Note: the PDK is modified. The flow below ran on ASAP7 with modified .lib files, in which the cells' delays, pin capacitances and power were randomly rescaled. The results are therefore not those of the original ASAP7. The other PDK files (.lef, .gds, wire RC) are unchanged.

<file path="src/rtl/bcpu_alu_writeback_pkg.sv">
// Purpose: shared types for the BCPU16 ALU result path (destination tag, ALU latency).
// Latency: n/a (types and constants only).
// Backpressure: n/a.
package bcpu_defs;

    // CE-steps from ALU issue to ALU_RESULT/ALU_FLAGS valid.
    localparam int ALU_LATENCY     = 3;
    // Register index width carried in the tag; the top's REG_ADDR_WIDTH must match it.
    localparam int BCPU_REG_ADDR_W = 3;

    typedef struct packed {
        logic                       valid;
        logic                       reg_wb;
        logic                       flags_wb;
        logic [BCPU_REG_ADDR_W-1:0] dest;
    } alu_wb_tag_t;

endpackage

</file>
<file path="src/rtl/bcpu_alu_tag_pipe.sv">
// Purpose: CE-gated shift register of destination tags, kept in step with the ALU pipeline.
// Latency: ALU_LATENCY CE-steps from i_tag to the last stage; all stages are visible.
// Backpressure: i_ce=0 freezes every stage, exactly like the ALU.
module bcpu_alu_tag_pipe
    import bcpu_defs::*;
(
    input  logic                              i_clk,
    input  logic                              i_rst_n,
    input  logic                              i_ce,
    input  alu_wb_tag_t                       i_tag,
    output alu_wb_tag_t [ALU_LATENCY-1:0]     o_stages
);

    // Index 0 is T1 (youngest), index ALU_LATENCY-1 is T3 (aligned with ALU output).
    alu_wb_tag_t [ALU_LATENCY-1:0] r_stages;

    // Shift one stage per enabled edge; reset discards everything in flight.
    always_ff @(posedge i_clk or negedge i_rst_n) begin
        if (!i_rst_n) begin
            r_stages <= '0;
        end else if (i_ce) begin
            r_stages <= {r_stages[ALU_LATENCY-2:0], i_tag};
        end
    end

    assign o_stages = r_stages;

endmodule

</file>
<file path="src/rtl/bcpu_alu_writeback.sv">
// Purpose: retire BCPU16 ALU results into regfile/flags and expose a register/flags scoreboard.
// Latency: write strobe is combinational in the CE cycle where the op's tag reaches T3.
// Backpressure: CE=0 holds all tags and suppresses the write; optional forwarding via BCPU_ALU_WB_BYPASS_EN.
module bcpu_alu_writeback
    import bcpu_defs::*;
#(
    parameter int DATA_WIDTH     = 16,
    parameter int REG_ADDR_WIDTH = BCPU_REG_ADDR_W
) (
    input  logic                         CLK,
    input  logic                         RESET_N,
    input  logic                         CE,
    input  logic                         ALU_EN,
    input  logic [REG_ADDR_WIDTH-1:0]    DEST_REG_IN,
    input  logic                         REG_WB_IN,
    input  logic                         FLAGS_WB_IN,
    input  logic [DATA_WIDTH-1:0]        ALU_RESULT,
    input  logic [3:0]                   ALU_FLAGS,
`ifdef BCPU_ALU_WB_BYPASS_EN
    input  logic [REG_ADDR_WIDTH-1:0]    RD_ADDR,
    output logic                         BYPASS_HIT,
    output logic [DATA_WIDTH-1:0]        BYPASS_DATA,
    output logic [3:0]                   BYPASS_FLAGS,
`endif
    output logic                         REG_WR_EN,
    output logic [REG_ADDR_WIDTH-1:0]    REG_WR_ADDR,
    output logic [DATA_WIDTH-1:0]        REG_WR_DATA,
    output logic [3:0]                   FLAGS,
    output logic [2**REG_ADDR_WIDTH-1:0] BUSY_MASK,
    output logic                         FLAGS_PENDING
);

    // With forwarding, the T3 result is readable this cycle, so it no longer stalls issue.
`ifdef BCPU_ALU_WB_BYPASS_EN
    localparam int SB_DEPTH = ALU_LATENCY - 1;
`else
    localparam int SB_DEPTH = ALU_LATENCY;
`endif

    alu_wb_tag_t                     w_tag_in;
    alu_wb_tag_t [ALU_LATENCY-1:0]   w_stages;
    alu_wb_tag_t                     w_t3;
    logic                            w_retire;
    logic [2**REG_ADDR_WIDTH-1:0]    w_busy;
    logic                            w_flags_pend;
    logic [3:0]                      r_flags;

    assign w_tag_in = '{valid: ALU_EN, reg_wb: REG_WB_IN, flags_wb: FLAGS_WB_IN, dest: DEST_REG_IN};

    bcpu_alu_tag_pipe u_tag_pipe (
        .i_clk    (CLK),
        .i_rst_n  (RESET_N),
        .i_ce     (CE),
        .i_tag    (w_tag_in),
        .o_stages (w_stages)
    );

    assign w_t3     = w_stages[ALU_LATENCY-1];
    // The regfile samples on the same CE edge that advances T3, so each op writes exactly once.
    assign w_retire = w_t3.valid & CE;

    assign REG_WR_EN   = w_retire & w_t3.reg_wb;
    assign REG_WR_ADDR = w_t3.dest;
    assign REG_WR_DATA = ALU_RESULT;

    // Architectural flags update only when a flag-writing op retires.
    always_ff @(posedge CLK or negedge RESET_N) begin
        if (!RESET_N) begin
            r_flags <= 4'b0000;
        end else if (w_retire && w_t3.flags_wb) begin
            r_flags <= ALU_FLAGS;
        end
    end

    assign FLAGS = r_flags;

    // Scoreboard: OR of one-hot destinations of every in-flight writer.
    always_comb begin
        w_busy       = '0;
        w_flags_pend = 1'b0;
        for (int i = 0; i < SB_DEPTH; i++) begin
            if (w_stages[i].valid && w_stages[i].reg_wb) begin
                w_busy[w_stages[i].dest] = 1'b1;
            end
            if (w_stages[i].valid && w_stages[i].flags_wb) begin
                w_flags_pend = 1'b1;
            end
        end
    end

    assign BUSY_MASK     = w_busy;
    assign FLAGS_PENDING = w_flags_pend;

`ifdef BCPU_ALU_WB_BYPASS_EN
    assign BYPASS_HIT   = w_t3.valid & w_t3.reg_wb & (w_t3.dest == RD_ADDR);
    assign BYPASS_DATA  = ALU_RESULT;
    assign BYPASS_FLAGS = (w_t3.valid && w_t3.flags_wb) ? ALU_FLAGS : r_flags;
`endif

endmodule
</file>
<file path="config.mk">
export PLATFORM = asap7
export DESIGN_NAME = bcpu_alu_writeback
export DESIGN_NICKNAME = d
export VERILOG_FILES = /design/src/rtl/bcpu_alu_writeback_pkg.sv /design/src/rtl/bcpu_alu_tag_pipe.sv /design/src/rtl/bcpu_alu_writeback.sv
export SDC_FILE = /design/constraint.sdc
export NUM_CORES = 1
export LEC_CHECK = 0
export BC_NLDM_LIB_FILES = /design/modified/asap7sc7p5t_AO_RVT_FF_nldm_211120.lib /design/modified/asap7sc7p5t_INVBUF_RVT_FF_nldm_220122.lib /design/modified/asap7sc7p5t_OA_RVT_FF_nldm_211120.lib /design/modified/asap7sc7p5t_SIMPLE_RVT_FF_nldm_211120.lib /design/modified/asap7sc7p5t_SEQ_RVT_FF_nldm_220123.lib
export BUFFER_PORTS_ARGS = -buffer_cell BUFx4_ASAP7_75t_R
export CAP_MARGIN = 30
export CORE_MARGIN = 0.5
export CORE_UTILIZATION = 50
export CORNER = BC
export DETAILED_ROUTE_END_ITERATION = 6
export PLACE_DENSITY = 0.81
export SYNTH_ARGS = -nofsm -noshare
export SYNTH_HDL_FRONTEND = slang
export SYNTH_SLANG_ARGS = --single-unit
</file>
<file path="constraint.sdc">
# times in ps, capacitances in fF
create_clock -name CLK -period 220 [get_ports CLK]
set_input_delay 44 -clock CLK [delete_from_list [all_inputs] [get_ports CLK]]
set_output_delay 44 -clock CLK [all_outputs]
set_load 1 [all_outputs]
</file>
<file path="asap7_excerpts/config.mk">
# From asap7/config.mk (excerpt)
# The design's config.mk overrides what is set with ?=.
export DONT_USE_CELLS          = *x1p*_ASAP7* *xp*_ASAP7*
export DONT_USE_CELLS          += SDF* ICG*
export IO_PLACER_H             ?= M4
export IO_PLACER_V             ?= M5
export MIN_ROUTING_LAYER       ?= M2
export MIN_CLK_ROUTING_LAYER   ?= M4
export MAX_ROUTING_LAYER       ?= M7
</file>
<file path="asap7_excerpts/tech.lef">
# From asap7/lef/asap7_tech_1x_201209.lef (excerpt)
LAYER M2
  TYPE ROUTING ;
  DIRECTION HORIZONTAL ;
  WIDTH 0.018 ;
  PITCH 0.045 0.036 ;
END M2
LAYER M3
  TYPE ROUTING ;
  DIRECTION VERTICAL ;
  PITCH 0.036 ;
  WIDTH 0.018 ;
END M3
LAYER M4
  TYPE ROUTING ;
  DIRECTION HORIZONTAL ;
  PITCH 0.048 ;
  WIDTH 0.024 ;
END M4
LAYER M5
  TYPE ROUTING ;
  DIRECTION VERTICAL ;
  PITCH 0.048 ;
  WIDTH 0.024 ;
END M5
LAYER M6
  TYPE ROUTING ;
  DIRECTION HORIZONTAL ;
  PITCH 0.064 ;
  WIDTH 0.032 ;
END M6
LAYER M7
  TYPE ROUTING ;
  DIRECTION VERTICAL ;
  PITCH 0.064 ;
  WIDTH 0.032 ;
  TYPE ROUTING ;
  DIRECTION VERTICAL ;
END M7
# From asap7/lef/asap7sc7p5t_28_R_1x_220121a.lef (excerpt)
SITE asap7sc7p5t
  CLASS CORE ;
  SIZE 0.054 BY 0.270 ;
END asap7sc7p5t
</file>
<file path="asap7_excerpts/setRC.tcl">
# From asap7/setRC.tcl (excerpt)
# kohm/um and fF/um, for estimates until the routed wires are extracted.
set_layer_rc -layer M2 -resistance 4.62311E-02 -capacitance 1.84542E-01
set_layer_rc -layer M3 -resistance 3.63251E-02 -capacitance 1.53955E-01
set_layer_rc -layer M4 -resistance 2.03083E-02 -capacitance 1.89434E-01
set_layer_rc -layer M5 -resistance 1.93005E-02 -capacitance 1.71593E-01
set_layer_rc -layer M6 -resistance 1.18619E-02 -capacitance 1.76146E-01
set_layer_rc -layer M7 -resistance 1.25311E-02 -capacitance 1.47030E-01
set_wire_rc -signal -resistance 3.23151E-02 -capacitance 1.73323E-01
set_wire_rc -clock -resistance 5.13971E-02 -capacitance 1.44549E-01
</file>
<file path="asap7_excerpts/modified/cells.lib">
/* modified .lib: these are not the original PDK's values */
/* Excerpt of the modified library that the flow read. Cells: for some kinds of gate, the type with
   the most instances after synthesis (run 1). Some cells of the worst setup path after synthesis
   (run 1) are included. Delay tables are given for some arcs of that path, cut to the rows and
   columns near its slews and loads. Of an arc's conditions, only those that set its delay on the
   path are kept. The other tables are samples, cut to their first index points. Units and nominal
   conditions, the same in each file, are given once. Everything else is left out. */
/* /design/modified/asap7sc7p5t_AO_RVT_FF_nldm_211120.lib (modified) */
library (asap7sc7p5t_AO_RVT_FF_nldm_211120) {
  delay_model : table_lookup;
  capacitive_load_unit (1,ff);
  leakage_power_unit : "1pW";
  time_unit : "1ps";
  voltage_unit : "1V";
  input_threshold_pct_fall : 50;
  input_threshold_pct_rise : 50;
  nom_voltage : 0.77;
  output_threshold_pct_fall : 50;
  output_threshold_pct_rise : 50;
  slew_lower_threshold_pct_fall : 10;
  slew_lower_threshold_pct_rise : 10;
  slew_upper_threshold_pct_fall : 90;
  slew_upper_threshold_pct_rise : 90;
  lu_table_template (delay_template_7x7_x1) {
    variable_1 : input_net_transition;
    variable_2 : total_output_net_capacitance;
  }
  cell (AO21x1_ASAP7_75t_R) {
    area : 0.08748;
    leakage_power () {
      value : 46.7486;
    }
    pin (Y) {
      direction : output;
      function : "(A1 * A2) + (B)";
    }
    pin (A1) {
      direction : input;
      capacitance : 0.427806;
      rise_capacitance : 0.427806;
      fall_capacitance : 0.422002;
    }
    pin (A2) {
      direction : input;
      capacitance : 0.437579;
      rise_capacitance : 0.437579;
      fall_capacitance : 0.437461;
    }
    pin (B) {
      direction : input;
      capacitance : 0.437779;
      rise_capacitance : 0.432504;
      fall_capacitance : 0.437779;
    }
  }
  cell (AO221x1_ASAP7_75t_R) {
    area : 0.1458;
    pin (Y) {
      direction : output;
      function : "(A1 * A2) + (B1 * B2) + (C)";
      timing () {
        related_pin : "A2";
        timing_sense : positive_unate;
        timing_type : combinational;
        when : "(A1 * !B1 * !B2 * !C)";
        cell_rise (delay_template_7x7_x1) {
          index_1 ("5, 10, 20");
          index_2 ("0.72, 1.44");
          values ( \
            "25.0648, 28.3253", \
            "26.2811, 29.536", \
            "28.7434, 31.9875" \
          );
        }
      }
    }
    pin (A1) {
      direction : input;
      capacitance : 0.361835;
      rise_capacitance : 0.356647;
      fall_capacitance : 0.361835;
    }
    pin (A2) {
      direction : input;
      capacitance : 0.338246;
      rise_capacitance : 0.336284;
      fall_capacitance : 0.338246;
    }
    pin (B1) {
      direction : input;
      capacitance : 0.3936;
      rise_capacitance : 0.39359;
      fall_capacitance : 0.3936;
    }
    pin (B2) {
      direction : input;
      capacitance : 0.370934;
      rise_capacitance : 0.370934;
      fall_capacitance : 0.367433;
    }
    pin (C) {
      direction : input;
      capacitance : 0.368744;
      rise_capacitance : 0.363415;
      fall_capacitance : 0.368744;
    }
  }
}
/* /design/modified/asap7sc7p5t_INVBUF_RVT_FF_nldm_220122.lib (modified) */
library (asap7sc7p5t_INVBUF_RVT_FF_nldm_211120) {
  lu_table_template (delay_template_7x7_x1) {
    variable_1 : input_net_transition;
    variable_2 : total_output_net_capacitance;
  }
  power_lut_template (power_template_7x7_x1) {
    variable_1 : input_transition_time;
    variable_2 : total_output_net_capacitance;
  }
  cell (BUFx2_ASAP7_75t_R) {
    area : 0.0729;
    leakage_power () {
      value : 45.2289;
    }
    pin (Y) {
      direction : output;
      function : "A";
      internal_power () {
        related_pin : "A";
        rise_power (power_template_7x7_x1) {
          index_1 ("5, 10");
          index_2 ("1.44, 2.88");
          values ( \
            "0.153209, 0.160201", \
            "0.148623, 0.154711" \
          );
        }
      }
    }
    pin (A) {
      direction : input;
      capacitance : 0.467404;
      rise_capacitance : 0.467404;
      fall_capacitance : 0.467132;
    }
  }
  cell (BUFx3_ASAP7_75t_R) {
    area : 0.08748;
    pin (Y) {
      direction : output;
      function : "A";
      timing () {
        related_pin : "A";
        timing_sense : positive_unate;
        timing_type : combinational;
        cell_rise (delay_template_7x7_x1) {
          index_1 ("5, 10, 20, 40");
          index_2 ("1.44, 2.88");
          values ( \
            "17.6306, 20.1715", \
            "19.9543, 22.462", \
            "24.0548, 26.5924", \
            "29.4834, 32.1153" \
          );
        }
      }
    }
    pin (A) {
      direction : input;
      capacitance : 0.561746;
      rise_capacitance : 0.561626;
      fall_capacitance : 0.561746;
    }
  }
  cell (INVx1_ASAP7_75t_R) {
    area : 0.04374;
    leakage_power () {
      value : 28.0499;
    }
    pin (Y) {
      direction : output;
      function : "!A";
      timing () {
        related_pin : "A";
        timing_sense : negative_unate;
        timing_type : combinational;
        cell_rise (delay_template_7x7_x1) {
          index_1 ("40, 80, 160");
          index_2 ("1.44, 2.88");
          values ( \
            "25.0795, 34.9483", \
            "33.888, 47.0434", \
            "46.1376, 63.6657" \
          );
        }
      }
    }
    pin (A) {
      direction : input;
      capacitance : 0.587996;
      rise_capacitance : 0.587963;
      fall_capacitance : 0.587996;
    }
  }
}
/* /design/modified/asap7sc7p5t_OA_RVT_FF_nldm_211120.lib (modified) */
library (asap7sc7p5t_OA_RVT_FF_nldm_211120) {
  lu_table_template (delay_template_7x7_x1) {
    variable_1 : input_net_transition;
    variable_2 : total_output_net_capacitance;
  }
  power_lut_template (power_template_7x7_x1) {
    variable_1 : input_transition_time;
    variable_2 : total_output_net_capacitance;
  }
  cell (OA21x2_ASAP7_75t_R) {
    area : 0.10206;
    leakage_power () {
      value : 65.1162;
    }
    pin (Y) {
      direction : output;
      function : "(A1 * B) + (A2 * B)";
      timing () {
        related_pin : "A1";
        timing_sense : positive_unate;
        timing_type : combinational;
        cell_rise (delay_template_7x7_x1) {
          index_1 ("5, 10");
          index_2 ("1.44, 2.88, 5.76");
          values ( \
            "16.7269, 19.4333, 24.0691", \
            "18.2899, 20.9969, 25.6291" \
          );
        }
      }
      internal_power () {
        related_pin : "B";
        when : "(!A1 * A2)";
        rise_power (power_template_7x7_x1) {
          index_1 ("5, 10, 20");
          index_2 ("1.44, 2.88");
          values ( \
            "0.123816, 0.129546", \
            "0.120452, 0.125801", \
            "0.117739, 0.121568" \
          );
        }
      }
    }
    pin (A1) {
      direction : input;
      capacitance : 0.544154;
      rise_capacitance : 0.536906;
      fall_capacitance : 0.544154;
    }
    pin (A2) {
      direction : input;
      capacitance : 0.570671;
      rise_capacitance : 0.570671;
      fall_capacitance : 0.57061;
    }
    pin (B) {
      direction : input;
      capacitance : 0.559962;
      rise_capacitance : 0.559962;
      fall_capacitance : 0.553742;
    }
  }
}
/* /design/modified/asap7sc7p5t_SIMPLE_RVT_FF_nldm_211120.lib (modified) */
library (asap7sc7p5t_SIMPLE_RVT_FF_nldm_250407) {
  lu_table_template (delay_template_7x7) {
    variable_1 : input_net_transition;
    variable_2 : total_output_net_capacitance;
  }
  cell (AND3x1_ASAP7_75t_R) {
    area : 0.08748;
    pin (Y) {
      direction : output;
      function : "(A * B * C)";
      timing () {
        related_pin : "B";
        timing_sense : positive_unate;
        timing_type : combinational;
        cell_rise (delay_template_7x7) {
          index_1 ("20, 40, 80");
          index_2 ("0.72, 1.44");
          values ( \
            "22.712, 25.7412", \
            "25.8442, 28.9552", \
            "30.4297, 33.6024" \
          );
        }
      }
    }
    pin (A) {
      direction : input;
      capacitance : 0.699055;
      rise_capacitance : 0.698092;
      fall_capacitance : 0.699055;
    }
    pin (B) {
      direction : input;
      capacitance : 0.655318;
      rise_capacitance : 0.655318;
      fall_capacitance : 0.643365;
    }
    pin (C) {
      direction : input;
      capacitance : 0.690596;
      rise_capacitance : 0.690596;
      fall_capacitance : 0.677821;
    }
  }
  cell (AND4x1_ASAP7_75t_R) {
    area : 0.10206;
    cell_leakage_power : 45.0283;
    leakage_power () {
      value : 45.0283;
    }
    pin (Y) {
      direction : output;
      function : "(A * B * C * D)";
    }
    pin (A) {
      direction : input;
      capacitance : 0.703621;
      rise_capacitance : 0.702335;
      fall_capacitance : 0.703621;
    }
    pin (B) {
      direction : input;
      capacitance : 0.656829;
      rise_capacitance : 0.656829;
      fall_capacitance : 0.645548;
    }
    pin (C) {
      direction : input;
      capacitance : 0.654959;
      rise_capacitance : 0.654959;
      fall_capacitance : 0.642676;
    }
    pin (D) {
      direction : input;
      capacitance : 0.67416;
      rise_capacitance : 0.67416;
      fall_capacitance : 0.661097;
    }
  }
  cell (NAND2x1_ASAP7_75t_R) {
    area : 0.08748;
    cell_leakage_power : 71.5623;
    leakage_power () {
      value : 71.5623;
    }
    pin (Y) {
      direction : output;
      function : "(!A) + (!B)";
      timing () {
        related_pin : "A";
        timing_sense : negative_unate;
        timing_type : combinational;
        cell_rise (delay_template_7x7) {
          index_1 ("5, 10, 20");
          index_2 ("0.72, 1.44");
          values ( \
            "11.012, 13.8552", \
            "13.3395, 16.1996", \
            "17.4579, 20.8611" \
          );
        }
      }
    }
    pin (A) {
      direction : input;
      capacitance : 0.798445;
      rise_capacitance : 0.798445;
      fall_capacitance : 0.773529;
    }
    pin (B) {
      direction : input;
      capacitance : 0.799607;
      rise_capacitance : 0.798416;
      fall_capacitance : 0.799607;
    }
  }
  cell (NOR2x1_ASAP7_75t_R) {
    area : 0.08748;
    cell_leakage_power : 40.3682;
    leakage_power () {
      value : 40.3682;
    }
    pin (Y) {
      direction : output;
      function : "(!A * !B)";
      timing () {
        related_pin : "A";
        timing_sense : negative_unate;
        timing_type : combinational;
        cell_rise (delay_template_7x7) {
          index_1 ("5, 10, 20");
          index_2 ("0.72, 1.44");
          values ( \
            "6.86443, 8.7756", \
            "8.09743, 10.0696", \
            "9.68593, 12.0373" \
          );
        }
      }
    }
    pin (A) {
      direction : input;
      capacitance : 1.03497;
      rise_capacitance : 1.00011;
      fall_capacitance : 1.03497;
    }
    pin (B) {
      direction : input;
      capacitance : 1.04898;
      rise_capacitance : 1.04898;
      fall_capacitance : 1.04712;
    }
  }
  cell (OR5x1_ASAP7_75t_R) {
    area : 0.11664;
    cell_leakage_power : 31.4609;
    leakage_power () {
      value : 31.4609;
    }
    pin (Y) {
      direction : output;
      function : "(A) + (B) + (C) + (D) + (E)";
      timing () {
        related_pin : "A";
        timing_sense : positive_unate;
        timing_type : combinational;
        cell_rise (delay_template_7x7) {
          index_1 ("5, 10, 20");
          index_2 ("0.72, 1.44");
          values ( \
            "13.7892, 16.2529", \
            "15.5365, 17.9999", \
            "18.4269, 20.9167" \
          );
        }
      }
    }
    pin (A) {
      direction : input;
      capacitance : 0.595707;
      rise_capacitance : 0.595707;
      fall_capacitance : 0.593708;
    }
    pin (B) {
      direction : input;
      capacitance : 0.548602;
      rise_capacitance : 0.536638;
      fall_capacitance : 0.548602;
    }
    pin (C) {
      direction : input;
      capacitance : 0.546498;
      rise_capacitance : 0.533953;
      fall_capacitance : 0.546498;
    }
    pin (D) {
      direction : input;
      capacitance : 0.546924;
      rise_capacitance : 0.533405;
      fall_capacitance : 0.546924;
    }
    pin (E) {
      direction : input;
      capacitance : 0.589731;
      rise_capacitance : 0.575352;
      fall_capacitance : 0.589731;
    }
  }
  cell (TIEHIx1_ASAP7_75t_R) {
    area : 0.04374;
    cell_leakage_power : 0.847549;
    leakage_power () {
      value : 0.847549;
    }
    pin (H) {
      direction : output;
      function : "1";
    }
  }
}
/* /design/modified/asap7sc7p5t_SEQ_RVT_FF_nldm_220123.lib (modified) */
library (asap7sc7p5t_SEQ_RVT_FF_nldm_220123) {
  lu_table_template (delay_template_7x7) {
    variable_1 : input_net_transition;
    variable_2 : total_output_net_capacitance;
  }
  power_lut_template (passive_power_template_7x1) {
    variable_1 : input_transition_time;
  }
  cell (DFFASRHQNx1_ASAP7_75t_R) {
    area : 0.37908;
    leakage_power () {
      value : 104.869;
    }
    pin (QN) {
      direction : output;
      function : "IQN";
      timing () {
        related_pin : "CLK";
        timing_sense : non_unate;
        timing_type : rising_edge;
        cell_fall (delay_template_7x7) {
          index_1 ("5, 10");
          index_2 ("2.88, 5.76, 11.52");
          values ( \
            "63.589, 76.6903, 97.819", \
            "65.6805, 78.7779, 99.9057" \
          );
        }
      }
    }
    pin (CLK) {
      direction : input;
      capacitance : 0.483026;
      rise_capacitance : 0.483026;
      fall_capacitance : 0.48284;
      internal_power () {
        when : "(!D * !RESETN * !SETN * !QN)";
        rise_power (passive_power_template_7x1) {
          index_1 ("5, 10");
          values ( \
            "0.304395, 0.299991" \
          );
        }
      }
    }
    pin (D) {
      direction : input;
      capacitance : 0.598492;
      rise_capacitance : 0.598492;
      fall_capacitance : 0.595691;
    }
    pin (RESETN) {
      direction : input;
      capacitance : 0.770793;
      rise_capacitance : 0.770793;
      fall_capacitance : 0.768291;
    }
    pin (SETN) {
      direction : input;
      capacitance : 1.11788;
      rise_capacitance : 1.11563;
      fall_capacitance : 1.11788;
    }
    ff (IQN,IQNN) {
      clear : "!SETN";
      clocked_on : "CLK";
      next_state : "!D";
      preset : "!RESETN";
    }
  }
}
</file>
# results with the modified .lib
# ---- Yosys cells after proc, flatten, opt, wreduce, memory -nomap -nowiden
# Cells that the tools add are included.
# Widths: inputs -> output; s select.
dict set report word_totals {
  regBits 22
  input_bits 29
  word_cells 45
}
dict set report op_classes {
  n_lt_le_gt_ge 6
  n_mux 12
  bitwise_logic 4
  n_reduce_logical 10
}
# cell count
set ops {}
lappend ops {{$mux 8} 3}
lappend ops {{$or 8x8->8} 2}
lappend ops {{$lt 3x4->1 const B} 3}
lappend ops {{$logic_and 1x1->1} 10}
lappend ops {{$demux 1 s3} 3}
lappend ops {{$ge 3x1->1 const B} 3}
lappend ops {{$mux 1} 6}
lappend ops {{$and 1x1->1} 2}

# ---- Longest topological paths before layout
# Gate-level depths: netlist (run 1).
dict set report depth {
  ltp_word 9
  mapped_depth 5
  depth_no_buf 3
}

# ---- Modules after synthesis
# A second synthesis (run 1) with hierarchy kept.
dict set report unflattened {
  hier_cells 162
  area_unflattened_um2 20.179
}
# mod n_inst cells_per_inst area_per_inst_um2 seq_area_each_um2
set modules_own_cells {}
lappend modules_own_cells {bcpu_alu_tag_pipe 1 77 11.737 6.823}
lappend modules_own_cells {bcpu_alu_writeback 1 85 8.442 1.516}

# ---- Least setup slack after synthesis (run 1)
# OpenSTA, ideal clock, no wires.
dict set report synth_path {
  path_kind {reg-to-output}
  from {register u_tag_pipe.r_stages (netlist bit u_tag_pipe.o_stages[8])}
  to {output port BUSY_MASK[5]}
  t_arrival_ps 167.5
  required_ps 176.0
  path_slack_ps 8.5
  stages_incl_launch_ff 5
  path_cell_list {DFFASRHQNx1 -> INVx1 -> AND3x1 -> AO221x1 -> BUFx3}
}
dict set report synth_between {
  elab_chain_cells 8
  word_cells_on_any_way 9
}
# element line_no
set synth_lines {}
lappend synth_lines {{start: declaration} bcpu_alu_tag_pipe.sv:15} ;# alu_wb_tag_t [ALU_LATENCY-1:0] r_stages;
lappend synth_lines {{start signal: assignment} bcpu_alu_tag_pipe.sv:22} ;# r_stages <= {r_stages[ALU_LATENCY-2:0], i_tag};
lappend synth_lines {{$lt 3x4->1 (not written as such) / $ge 3x1->1 (equally long branches)} bcpu_alu_writeback.sv:83} ;# w_busy[w_stages[i].dest] = 1'b1;
lappend synth_lines {{$logic_and 1x1->1 (not written as such)} bcpu_alu_writeback.sv:83}
lappend synth_lines {{$mux 1 (not written as such)} bcpu_alu_writeback.sv:83}
lappend synth_lines {{$demux 1 s3 (*)} bcpu_alu_writeback.sv:83}
lappend synth_lines {{$or 8x8->8 (no source line) (*)} -}
lappend synth_lines {{$mux 8 (*)} bcpu_alu_writeback.sv:82} ;# if (w_stages[i].valid && w_stages[i].reg_wb) begin
lappend synth_lines {{$or 8x8->8 (no source line)} -}
lappend synth_lines {{$mux 8 (*)} bcpu_alu_writeback.sv:82}
lappend synth_lines {{end: declaration} bcpu_alu_writeback.sv:29} ;# output logic [2**REG_ADDR_WIDTH-1:0] BUSY_MASK,
# Every way passes the cells marked *; elsewhere a longest branch is shown, timed or not.

# ---- Worst setup path after layout (run 1)
dict set report layout_path {
  from {register u_tag_pipe.r_stages (netlist bit u_tag_pipe.o_stages[0])}
  to {output port BUSY_MASK[0]}
}
dict set report layout_between {
  elab_chain_cells 9
  word_cells_on_any_way 10
}
# element line_no
set layout_lines {}
lappend layout_lines {{$lt 3x4->1 (not written as such) / $ge 3x1->1 (equally long branches)} bcpu_alu_writeback.sv:83}
lappend layout_lines {{$logic_and 1x1->1 (not written as such)} bcpu_alu_writeback.sv:83}
lappend layout_lines {{$mux 1 (not written as such)} bcpu_alu_writeback.sv:83}
lappend layout_lines {{$demux 1 s3 (*)} bcpu_alu_writeback.sv:83}
lappend layout_lines {{$mux 8 (*)} bcpu_alu_writeback.sv:82}
lappend layout_lines {{$or 8x8->8 (no source line)} -}
lappend layout_lines {{$mux 8 (*)} bcpu_alu_writeback.sv:82}
lappend layout_lines {{$or 8x8->8 (no source line)} -}
lappend layout_lines {{$mux 8 (*)} bcpu_alu_writeback.sv:82}
# Marked as above.

# ---- Cells and area after synthesis (run 1), for the excerpt's cell types
# cell count total_area_um2
set synth_cell_usage {}
lappend synth_cell_usage {BUFx2 23 1.677}
lappend synth_cell_usage {DFFASRHQNx1 22 8.340}
lappend synth_cell_usage {INVx1 15 0.656}
lappend synth_cell_usage {NAND2x1 13 1.137}
lappend synth_cell_usage {OA21x2 12 1.225}
lappend synth_cell_usage {AO21x1 10 0.875}
lappend synth_cell_usage {OR5x1 9 1.050}
lappend synth_cell_usage {AND4x1 9 0.919}
lappend synth_cell_usage {AND3x1 9 0.787}
lappend synth_cell_usage {NOR2x1 8 0.700}
lappend synth_cell_usage {BUFx3 7 0.612}
lappend synth_cell_usage {AO221x1 3 0.437}
lappend synth_cell_usage {TIEHIx1 1 0.044}
lappend synth_cell_usage {{other types (9)} 22 2.537}
lappend synth_cell_usage {{all cells} 163 20.995}

# ---- Cell delays on the worst setup path before layout (run 1)
# OpenSTA, ideal clock, no wires.
dict set report synth_path_start {
  path_kind {reg-to-output}
  launch_clk_at_ps 0.0
}
# cell pins edge_in_out input_transition_ps fanout load_cap_fF arc_delay_ps t_out_ps
set synth_arcs {}
lappend synth_arcs {DFFASRHQNx1 {CLK -> QN} {rise -> fall} 0.0 6 3.83 65.8 65.8}
lappend synth_arcs {INVx1 {A -> Y} {fall -> rise} 42.6 4 2.42 32.5 98.3}
lappend synth_arcs {AND3x1 {B -> Y} {rise -> rise} 40.1 1 0.34 24.2 122.5}
lappend synth_arcs {AO221x1 {A2 -> Y} {rise -> rise} 8.8 1 0.56 25.3 147.8}
lappend synth_arcs {BUFx3 {A -> Y} {rise -> rise} 11.3 1 1.00 19.7 167.5}
dict set report synth_path_end {
  t_arrival_ps 167.5
  required_ps 176.0
  path_slack_ps 8.5
}

# results with the modified .lib
==> impl_metrics.env, run 1 <==
export IMPL_power_mw=0.3721
export IMPL_ios=62
export IMPL_clockRootBuffer="BUFx2"
export IMPL_diodes=0
export IMPL_m4_length_um=32
export IMPL_rsz0062_at_grt="true"
export IMPL_slew_viol_final=0
export IMPL_cts_made_buffers=3
export IMPL_wirelength_um=393
export IMPL_cp_end_kind="output pin"
export IMPL_yosys_cell_types_count=22
export IMPL_r2r_cells=5
export IMPL_place_ws_ps=-5.526
export IMPL_setup_tns_final_ps=-566.3
export IMPL_finalSetupViolCount=13
export IMPL_vias_per_cell=5.973
export IMPL_fin_nets=243
export IMPL_die_h_um=7.480
export IMPL_synthCells=163
export IMPL_clockBufferDepth=2
export IMPL_leakage_nw=8.886
export IMPL_drtPass1Iterations=2
export IMPL_finClkSkew_ps=4.344
export IMPL_synth_seq_area_share=0.3972
export IMPL_grt_pass1_vias=1493
export IMPL_drt_iter0_markers=30
export IMPL_vias=1547
export IMPL_ys_top_cells_by_count="BUFx2 (23), DFFASRHQNx1 (22), INVx1 (15)"
export IMPL_avgRoutedWirePerCell_um=1.517
export IMPL_placed_area_um2=24.65
export IMPL_crit_required_ps=176
export IMPL_maxCapViolations=0
export IMPL_max_slew_margin=0.8088
export IMPL_grt_ovfl_total=0
export IMPL_clk_latency_ps=52
export IMPL_fillers=207
export IMPL_gp_congestion=0.5072
export IMPL_synth_top_area_frac=0.3972
export IMPL_critPathLaunchType="flip-flop"
export IMPL_cpPeakStageDelay_ps=81
export IMPL_wl_m2_um=137
export IMPL_cts_sinks=22
export IMPL_fin_crit_ps=280.8
export IMPL_place_inst=240
export IMPL_grt_max_degree=23
export IMPL_synth_most_common_cell="BUFx2"
export IMPL_grt_pass1_wl_um=646
export IMPL_post_route_period_util=1.276
export IMPL_grt_util_m4=0.02214
export IMPL_portBuffers=29
export IMPL_violations="negative setup slack"
export IMPL_tightest_slew_ps=61.17
export IMPL_syn2layout_area_growth_pct=27.99
export IMPL_synth_largest_area_cell="DFFASRHQNx1"
export IMPL_core_area_um2=39.91
export IMPL_peakVddDrop_mv=4.022
export IMPL_ys_seq_elements=22
export IMPL_arrival_ps=237
export IMPL_drive_gt1_frac=0.4366
export IMPL_crit_slowest_cell="DFFASRHQNx1"
export IMPL_worstPathCellList="BUFx3, AND4x1, AO221x1, BUFx4f"
export IMPL_ys_top_cells_by_area="DFFASRHQNx1 (40%), BUFx2 (8.0%), OA21x2 (5.8%), NAND2x1 (5.4%), OR5x1 (5.0%)"
export IMPL_cts_tree="done"
export IMPL_die_w_um=7.480
export IMPL_dp_hpwl_um=290.9
export IMPL_instances_no_fill=259
export IMPL_hold_viol=0
export IMPL_path_class="reg -> out"
export IMPL_ant_nets=0
export IMPL_post_route_util=0.6734
export IMPL_cts_htree_levels=1
export IMPL_rows=23
export IMPL_finalWorstSetupSlack_ps=-60.83
export IMPL_path_clk_slew_ps=39
export IMPL_hp_class="in -> reg"
export IMPL_synthArstFlopShare=1.000
export IMPL_grt_usage=0.08999
export IMPL_dieArea_um2=55.95
export IMPL_use_m3=0.1960
export IMPL_crit_path_max_fanout=5
export IMPL_fmaxAchievable_mhz=3561
export IMPL_route_detailed_drc=0
export IMPL_ys_flop_type="DFFASRHQNx1"
export IMPL_avgSynthCellArea_um2=0.1288
export IMPL_yosys_warnings=1
export IMPL_synth_area_um2=21.00
export IMPL_final_design_area_no_fill_um2=26.87
export IMPL_wl_m3_um=204
export IMPL_top_usage_layer="M3"
export IMPL_hold_ws_ps=9.805
export IMPL_run_status="finished with violations"
export IMPL_hold_path_depth=2
export IMPL_initial_utilization=0.5261
export IMPL_use_m2=0.1821
export IMPL_p_per_area_nw_per_um2=13850
registers in the layout (all words and copies together) (netlist names):
name / flops
FLAGS: 4
u_tag_pipe.o_stages: 18
placed cells by master (no fill, tap or decap), types with 3 or more instances in the layout:
cell,count
INVx1,13
BUFx4f,9
AND3x1,9
AO21x1,10
OA21x2,12
AO221x1,3
OR5x1,9
NAND2x1,12
TIEHIx1,22
INVx2,7
NOR2x1,7
DFFASRHQNx1,22
BUFx2,5
BUFx4,16
BUFx3,29
BUFx6f,8
AND4x1,9
NOR2x2,3
timing repair:
action | in CTS | in global routing
hold buffers | 1 | 0
endpoints found under the setup margin | 13 | 17
setup buffers | 12 | 2
hold endpoints to repair | 22 | 0
pin swaps | 13 | 8
resized for setup | 19 | 5
critical path: cells and delay by family (launching register included):
family	cells	cell delay [ps]
flip-flops	1	81
buffers and inverters	2	59
AO/OA/AOI/OAI	1	29
AND/OR/NAND/NOR	1	15
area by class of cell:
cell class / instances / area [um2] / share of cell area
multi-input combinational: 81 / 8.354 / 0.3109
sequential: 22 / 8.340 / 0.3104
timing repair buffer: 63 / 6.415 / 0.2387
tap: 46 / 1.341 / 0.04992
inverter: 21 / 1.123 / 0.04178
tie: 22 / 0.9623 / 0.03581
clock buffer: 4 / 0.3353 / 0.01248
worst paths after layout:
path	start	end	slack (ps)
worst max register to register	u_tag_pipe.o_stages[17]	FLAGS[3]	5
worst min-delay path	DEST_REG_IN[1]	u_tag_pipe.o_stages[1]	10
worst max-delay path	u_tag_pipe.o_stages[0]	BUSY_MASK[0]	-61
min in group asynchronous	RESET_N	u_tag_pipe.o_stages[11]	11
max in group asynchronous	RESET_N	u_tag_pipe.o_stages[6]	187
worst min register to register	FLAGS[0]	FLAGS[0]	68
logic make-up (layout without fill, tap and decap cells):
kind of cell / after synthesis / after routing / share of synthesized area
AO/OA/AOI/OAI: 26 / 26 / 0.1292
other: 1 / 22 / 0.002083
buffers and inverters: 59 / 88 / 0.2111
AND/OR/NAND/NOR: 55 / 55 / 0.2604
flip-flops: 22 / 22 / 0.3972
power breakdown:
| part | internal [mW] | switching [mW] | leakage [nW] |
|---|---|---|---|
| registers | 0.139 | 0.0219 | 1.44 |
| clock network | 0.0200 | 0.0422 | 0.113 |
| logic | 0.0785 | 0.0707 | 7.33 |
| total | 0.237 | 0.135 | 8.89 |
layer usage:
layer  part of all wire  up-vias
M7                    0        -
M4                0.081       37
M1                    -      599
M2                 0.35      801
M3                 0.52      106
M6                    0        0
M5                0.046        4
Power figures use the tool's default switching activity.
==> inputs of run 2 (changes only) <==
--- a/config.mk
+++ b/config.mk
@@ -12,7 +12,9 @@
 export CORE_UTILIZATION = 50
 export CORNER = BC
 export DETAILED_ROUTE_END_ITERATION = 6
+export GPL_ROUTABILITY_DRIVEN = 0
 export PLACE_DENSITY = 0.81
+export RECOVER_POWER = 100
 export SYNTH_ARGS = -nofsm -noshare
 export SYNTH_HDL_FRONTEND = slang
 export SYNTH_SLANG_ARGS = --single-unit
# results with the modified .lib
==> run 2 against run 1 <==
The run still ends with negative setup slack unresolved. Worst setup slack improved by 0.56 ps. Count of clock-buffer cells in the layout stayed put. Die area did not move. Via count shrank 0.26%. Critical endpoint unchanged. Largest cell class unchanged. Largest power group unchanged.
==> impl_metrics.env, run 2 (synthesis results as in run 1) <==
export IMPL_run_status="finished with violations"
export IMPL_violations="negative setup slack"
export IMPL_clockBufferDepth=2
export IMPL_critPathLaunchType="flip-flop"
export IMPL_crit_slowest_cell="DFFASRHQNx1"
export IMPL_die_h_um=7.480
export IMPL_grt_pass1_vias=1493
export IMPL_dp_hpwl_um=290.9
export IMPL_wl_m2_um=137
export IMPL_syn2layout_area_growth_pct=27.36
export IMPL_wirelength_um=393
export IMPL_crit_path_max_fanout=5
export IMPL_clockRootBuffer="BUFx2"
export IMPL_hold_path_depth=2
export IMPL_hp_class="in -> reg"
export IMPL_cpPeakStageDelay_ps=80
export IMPL_diodes=0
export IMPL_path_class="reg -> out"
export IMPL_finalSetupViolCount=12
export IMPL_ant_nets=0
export IMPL_fillers=215
export IMPL_vias_per_cell=5.958
export IMPL_portBuffers=29
export IMPL_tightest_slew_ps=102.7
export IMPL_fin_nets=243
export IMPL_r2r_cells=5
export IMPL_leakage_nw=8.784
export IMPL_fin_crit_ps=280.3
export IMPL_cts_tree="done"
export IMPL_arrival_ps=236
export IMPL_worstPathCellList="BUFx3, AND4x1, AO221x1, BUFx4f"
export IMPL_cts_made_buffers=3
export IMPL_avgRoutedWirePerCell_um=1.517
export IMPL_drt_iter0_markers=25
export IMPL_path_clk_slew_ps=39
export IMPL_largest_reg_flops=18
export IMPL_cp_end_kind="output pin"
export IMPL_dieArea_um2=55.95
export IMPL_finClkSkew_ps=4.407
export IMPL_core_area_um2=39.91
export IMPL_crit_required_ps=176
export IMPL_peakVddDrop_mv=3.996
export IMPL_max_slew_margin=0.6790
export IMPL_drtPass1Iterations=2
export IMPL_wl_m3_um=204
export IMPL_ios=62
export IMPL_p_per_area_nw_per_um2=13850
export IMPL_maxCapViolations=0
export IMPL_vias=1543
export IMPL_grt_max_degree=23
export IMPL_post_route_period_util=1.274
export IMPL_hold_viol=0
export IMPL_slew_viol_final=0
export IMPL_route_detailed_drc=0
export IMPL_rows=23
export IMPL_drive_gt1_frac=0.4366
export IMPL_fmaxAchievable_mhz=3568
export IMPL_cts_htree_levels=1
export IMPL_grt_pass1_wl_um=646
export IMPL_instances_no_fill=259
export IMPL_cts_sinks=22
export IMPL_grt_usage=0.08999
export IMPL_die_w_um=7.480
export IMPL_place_inst=240
export IMPL_layout_common_cells="DFFASRHQNx1 (22), TIEHIx1 (22), BUFx3 (22)"
export IMPL_initial_utilization=0.5261
export IMPL_finalWorstSetupSlack_ps=-60.27
export IMPL_grt_ovfl_total=0
export IMPL_rsz0062_at_grt="true"
export IMPL_place_ws_ps=-5.526
export IMPL_m4_length_um=32
export IMPL_clk_latency_ps=52
-- run 2: final timing paths --
kind | from | end | slack (ps)
max reg2reg | u_tag_pipe.o_stages[17] | FLAGS[3] | 5
max | u_tag_pipe.o_stages[0] | BUSY_MASK[0] | -60
min | DEST_REG_IN[1] | u_tag_pipe.o_stages[1] | 10
max in group asynchronous | RESET_N | u_tag_pipe.o_stages[6] | 177
min reg2reg | FLAGS[0] | FLAGS[0] | 68
min in group asynchronous | RESET_N | u_tag_pipe.o_stages[11] | 14
-- run 2: power breakdown --
| group | switching (mW) | total, mW | internal, mW |
|---|---|---|---|
| sequential | 0.0218 | 0.161 | 0.139 |
| clock | 0.0421 | 0.0621 | 0.0200 |
| combinational | 0.0706 | 0.148 | 0.0770 |
-- run 2: what timing repair did --
item / in CTS / in global routing
endpoints found under the setup margin: 13 / 17
hold buffers: 1 / 0
gates cloned: 0 / 0
setup buffers: 12 / 2
pin swaps: 13 / 8
resized for setup: 19 / 5
endpoints found under the hold margin: 22 / 0
-- run 2: layer usage --
layer,up-vias,global-route usage
M1,599,-
M2,797,0.1821
M3,106,0.1960
M4,37,0.02214
M5,4,0.03652
M6,0,0.001208
M7,-,0
-- run 2: final cells by class --
class / count / area [um2] / area share
flip-flops and latches: 22 / 8.340 / 0.3119
repair buffers: 63 / 6.284 / 0.2350
inverters: 21 / 1.123 / 0.04198
tie cells: 22 / 0.9623 / 0.03599
multi-input cells: 81 / 8.354 / 0.3124
well taps: 46 / 1.341 / 0.05016
clock buffers: 4 / 0.3353 / 0.01254
-- run 2: through the flow --
| stage | instance area, um2 | power, mW | utilization | hold slack (ps) | setup TNS [ps] |
|---|---|---|---|---|---|
| after global routing | 26.74 | 0.3848 | 0.6701 | 6.153 | -658.1 |
| after detailed placement | 24.65 | 0.2913 | 0.6178 | 56.23 | -5.601 |
| final | 26.74 | 0.3705 | 0.6701 | 9.807 | -563.9 |
| after global placement | 24.65 | 0.2879 | 0.6178 | 56.16 | 0 |
| after CTS | 26.51 | 0.3685 | 0.6642 | 8.384 | -561.7 |
| after floorplan | 21.91 | 0.2571 | - | 21.01 | 0 |
-- run 2: critical path: cells and delay by family (launching register included) --
family	cells	cell delay [ps]
buffers and inverters	2	59
AO/OA/AOI/OAI	1	29
flip-flops	1	80
AND/OR/NAND/NOR	1	15
==> inputs of run 3 (changes only) <==
--- a/config.mk
+++ b/config.mk
@@ -15,6 +15,7 @@
 export GPL_ROUTABILITY_DRIVEN = 0
 export PLACE_DENSITY = 0.81
 export RECOVER_POWER = 100
+export SETUP_SLACK_MARGIN = 50.0
 export SYNTH_ARGS = -nofsm -noshare
 export SYNTH_HDL_FRONTEND = slang
 export SYNTH_SLANG_ARGS = --single-unit
# results with the modified .lib
==> run 3 against run 2 <==
The flow still finishes with violations (negative setup slack). Combinational power grew 8%. Non-clock buffer count shrank 2. Maximum frequency shrank 1.9%. Hold slack lost 1.1 ps. Cell count shrank 0.77%. Sequential cell count is the same. Total power grew 4.6%. Final area grew 3.7%. Largest cell class unchanged.
==> impl_metrics.env, run 3 (synthesis results as in run 1) <==
export IMPL_post_route_period_util=1.299
export IMPL_fin_crit_ps=285.7
export IMPL_cts_sinks=22
export IMPL_setup_tns_final_ps=-606.4
export IMPL_finClkSkew_ps=4.975
export IMPL_peakVddDrop_mv=4.060
export IMPL_path_class="reg -> out"
export IMPL_core_area_um2=39.91
export IMPL_grt_util_m4=0.02288
export IMPL_place_inst=239
export IMPL_use_m2=0.1833
export IMPL_vias=1566
export IMPL_initial_utilization=0.5261
export IMPL_avgRoutedWirePerCell_um=1.541
export IMPL_hp_class="in -> reg"
export IMPL_final_design_area_no_fill_um2=27.72
export IMPL_crit_path_max_fanout=8
export IMPL_syn2layout_area_growth_pct=32.02
export IMPL_grt_pass1_wl_um=650
export IMPL_placed_area_um2=24.71
export IMPL_drt_iter0_markers=28
export IMPL_grt_max_degree=23
export IMPL_run_status="finished with violations"
export IMPL_vias_per_cell=6.093
export IMPL_top_usage_layer="M3"
export IMPL_path_clk_slew_ps=41
export IMPL_rows=23
export IMPL_ant_nets=0
export IMPL_dp_hpwl_um=296.9
export IMPL_rsz0062_at_grt="true"
export IMPL_grt_pass1_vias=1510
export IMPL_clockBufferDepth=2
export IMPL_maxCapViolations=0
export IMPL_p_per_area_nw_per_um2=13990
export IMPL_timing_rr_start="u_tag_pipe.o_stages[17]"
export IMPL_finalWorstSetupSlack_ps=-65.74
export IMPL_max_slew_margin=0.6778
export IMPL_post_route_util=0.6946
export IMPL_dieArea_um2=55.95
export IMPL_drive_gt1_frac=0.4882
export IMPL_route_detailed_drc=0
export IMPL_cts_htree_levels=1
export IMPL_instances_no_fill=257
export IMPL_hold_start="DEST_REG_IN[1]"
export IMPL_finalSetupViolCount=12
export IMPL_diodes=0
export IMPL_hold_viol=0
export IMPL_drtPass1Iterations=4
export IMPL_clk_latency_ps=53
export IMPL_startpoint="u_tag_pipe.o_stages[2]"
export IMPL_portBuffers=29
export IMPL_die_h_um=7.480
export IMPL_tightest_slew_ps=103.1
export IMPL_layout_common_cells="DFFASRHQNx1 (22), TIEHIx1 (22), BUFx6f (21)"
export IMPL_die_w_um=7.480
export IMPL_critPathLaunchType="flip-flop"
export IMPL_cts_tree="done"
export IMPL_grt_usage=0.08938
export IMPL_fmaxAchievable_mhz=3500
export IMPL_fin_nets=241
export IMPL_arrival_ps=242
export IMPL_clockRootBuffer="BUFx2"
export IMPL_place_ws_ps=-5.520
export IMPL_grt_ovfl_total=0
export IMPL_cp_end_kind="output pin"
export IMPL_violations="negative setup slack"
export IMPL_crit_required_ps=176
export IMPL_leakage_nw=9.647
export IMPL_fillers=188
export IMPL_largest_reg_flops=18
export IMPL_slew_viol_final=0
export IMPL_ios=62
export IMPL_use_m3=0.1949
export IMPL_cts_made_buffers=3
export IMPL_wirelength_um=396
==> run 3: cell types whose count changed in the layout (fill, tap and decap cells not counted) <==
cell / previous run / this run
BUFx6f: 8 / 21
BUFx3: 22 / 15
INVx1: 13 / 7
NAND2x1: 12 / 7
NAND2x2: 1 / 6
BUFx2: 13 / 9
INVx2: 7 / 11
BUFx4: 15 / 12
INVx3: 0 / 2
AND2x2: 0 / 1
AND2x4: 1 / 0
BUFx4f: 9 / 8
NOR2x1: 7 / 6
NOR2x2: 3 / 4
==> run 3: critical path, cell delays in order (launching register included) <==
cell         delay (ps)
DFFASRHQNx1          91
BUFx3                37
AND4x1               16
OR3x1                22
BUFx4f               20
==> run 3: power breakdown <==
group / total (mW) / leakage [nW] / internal [mW] / switching [mW]
clock: 0.0629 / 0.113 / 0.0200 / 0.0429
sequential: 0.165 / 1.44 / 0.139 / 0.0257
combinational: 0.160 / 8.10 / 0.0870 / 0.0731
total: 0.388 / 9.65 / 0.246 / 0.142
==> run 3: timing repair <==
item | in CTS | in global routing
endpoints found under the hold margin | 22 | 0
pin swaps | 14 | 3
hold buffers | 1 | 0
setup buffers | 9 | 4
setup endpoints to repair | 27 | 31
resized for setup | 40 | 10
==> run 3: routing by layer <==
metal	up-vias	routed length, um
M1	595	-
M2	831	129
M3	102	211
M4	36	35
M5	2	18
M6	0	0
M7	-	0
==> run 3: final cells by class <==
cell class / instances / area, um2 / share of cell area
Sequential cell: 22 / 8.340 / 0.3009
Multi-Input combinational cell: 81 / 8.646 / 0.3119
Timing Repair Buffer: 61 / 6.853 / 0.2472
Tap cell: 46 / 1.341 / 0.04840
Tie cell: 22 / 0.9623 / 0.03472
Clock buffer: 4 / 0.3353 / 0.01210
Inverter: 21 / 1.239 / 0.04471
==> run 3: path summary, 6_finish.rpt <==
kind,to,slack (ps),cells past startpoint
worst max-delay path,BUSY_MASK[2],-66,4
worst min-delay path,u_tag_pipe.o_stages[1],9,2
worst max register to register,FLAGS[1],13,5
worst min register to register,FLAGS[1],70,2
max in group asynchronous,u_tag_pipe.o_stages[6],179,2
min in group asynchronous,u_tag_pipe.o_stages[9],14,2
==> run 3: per-stage QoR <==
| stage | hold slack (ps) | power [mW] |
|---|---|---|
| 6_report | 8.748 | 0.3876 |
| 3_3_place_gp | 55.88 | 0.2899 |
| 4_1_cts | 8.658 | 0.3822 |
| 5_1_grt | 4.377 | 0.4019 |
| 3_5_place_dp | 56.07 | 0.2939 |
| 2_1_floorplan | 21.01 | 0.2621 |
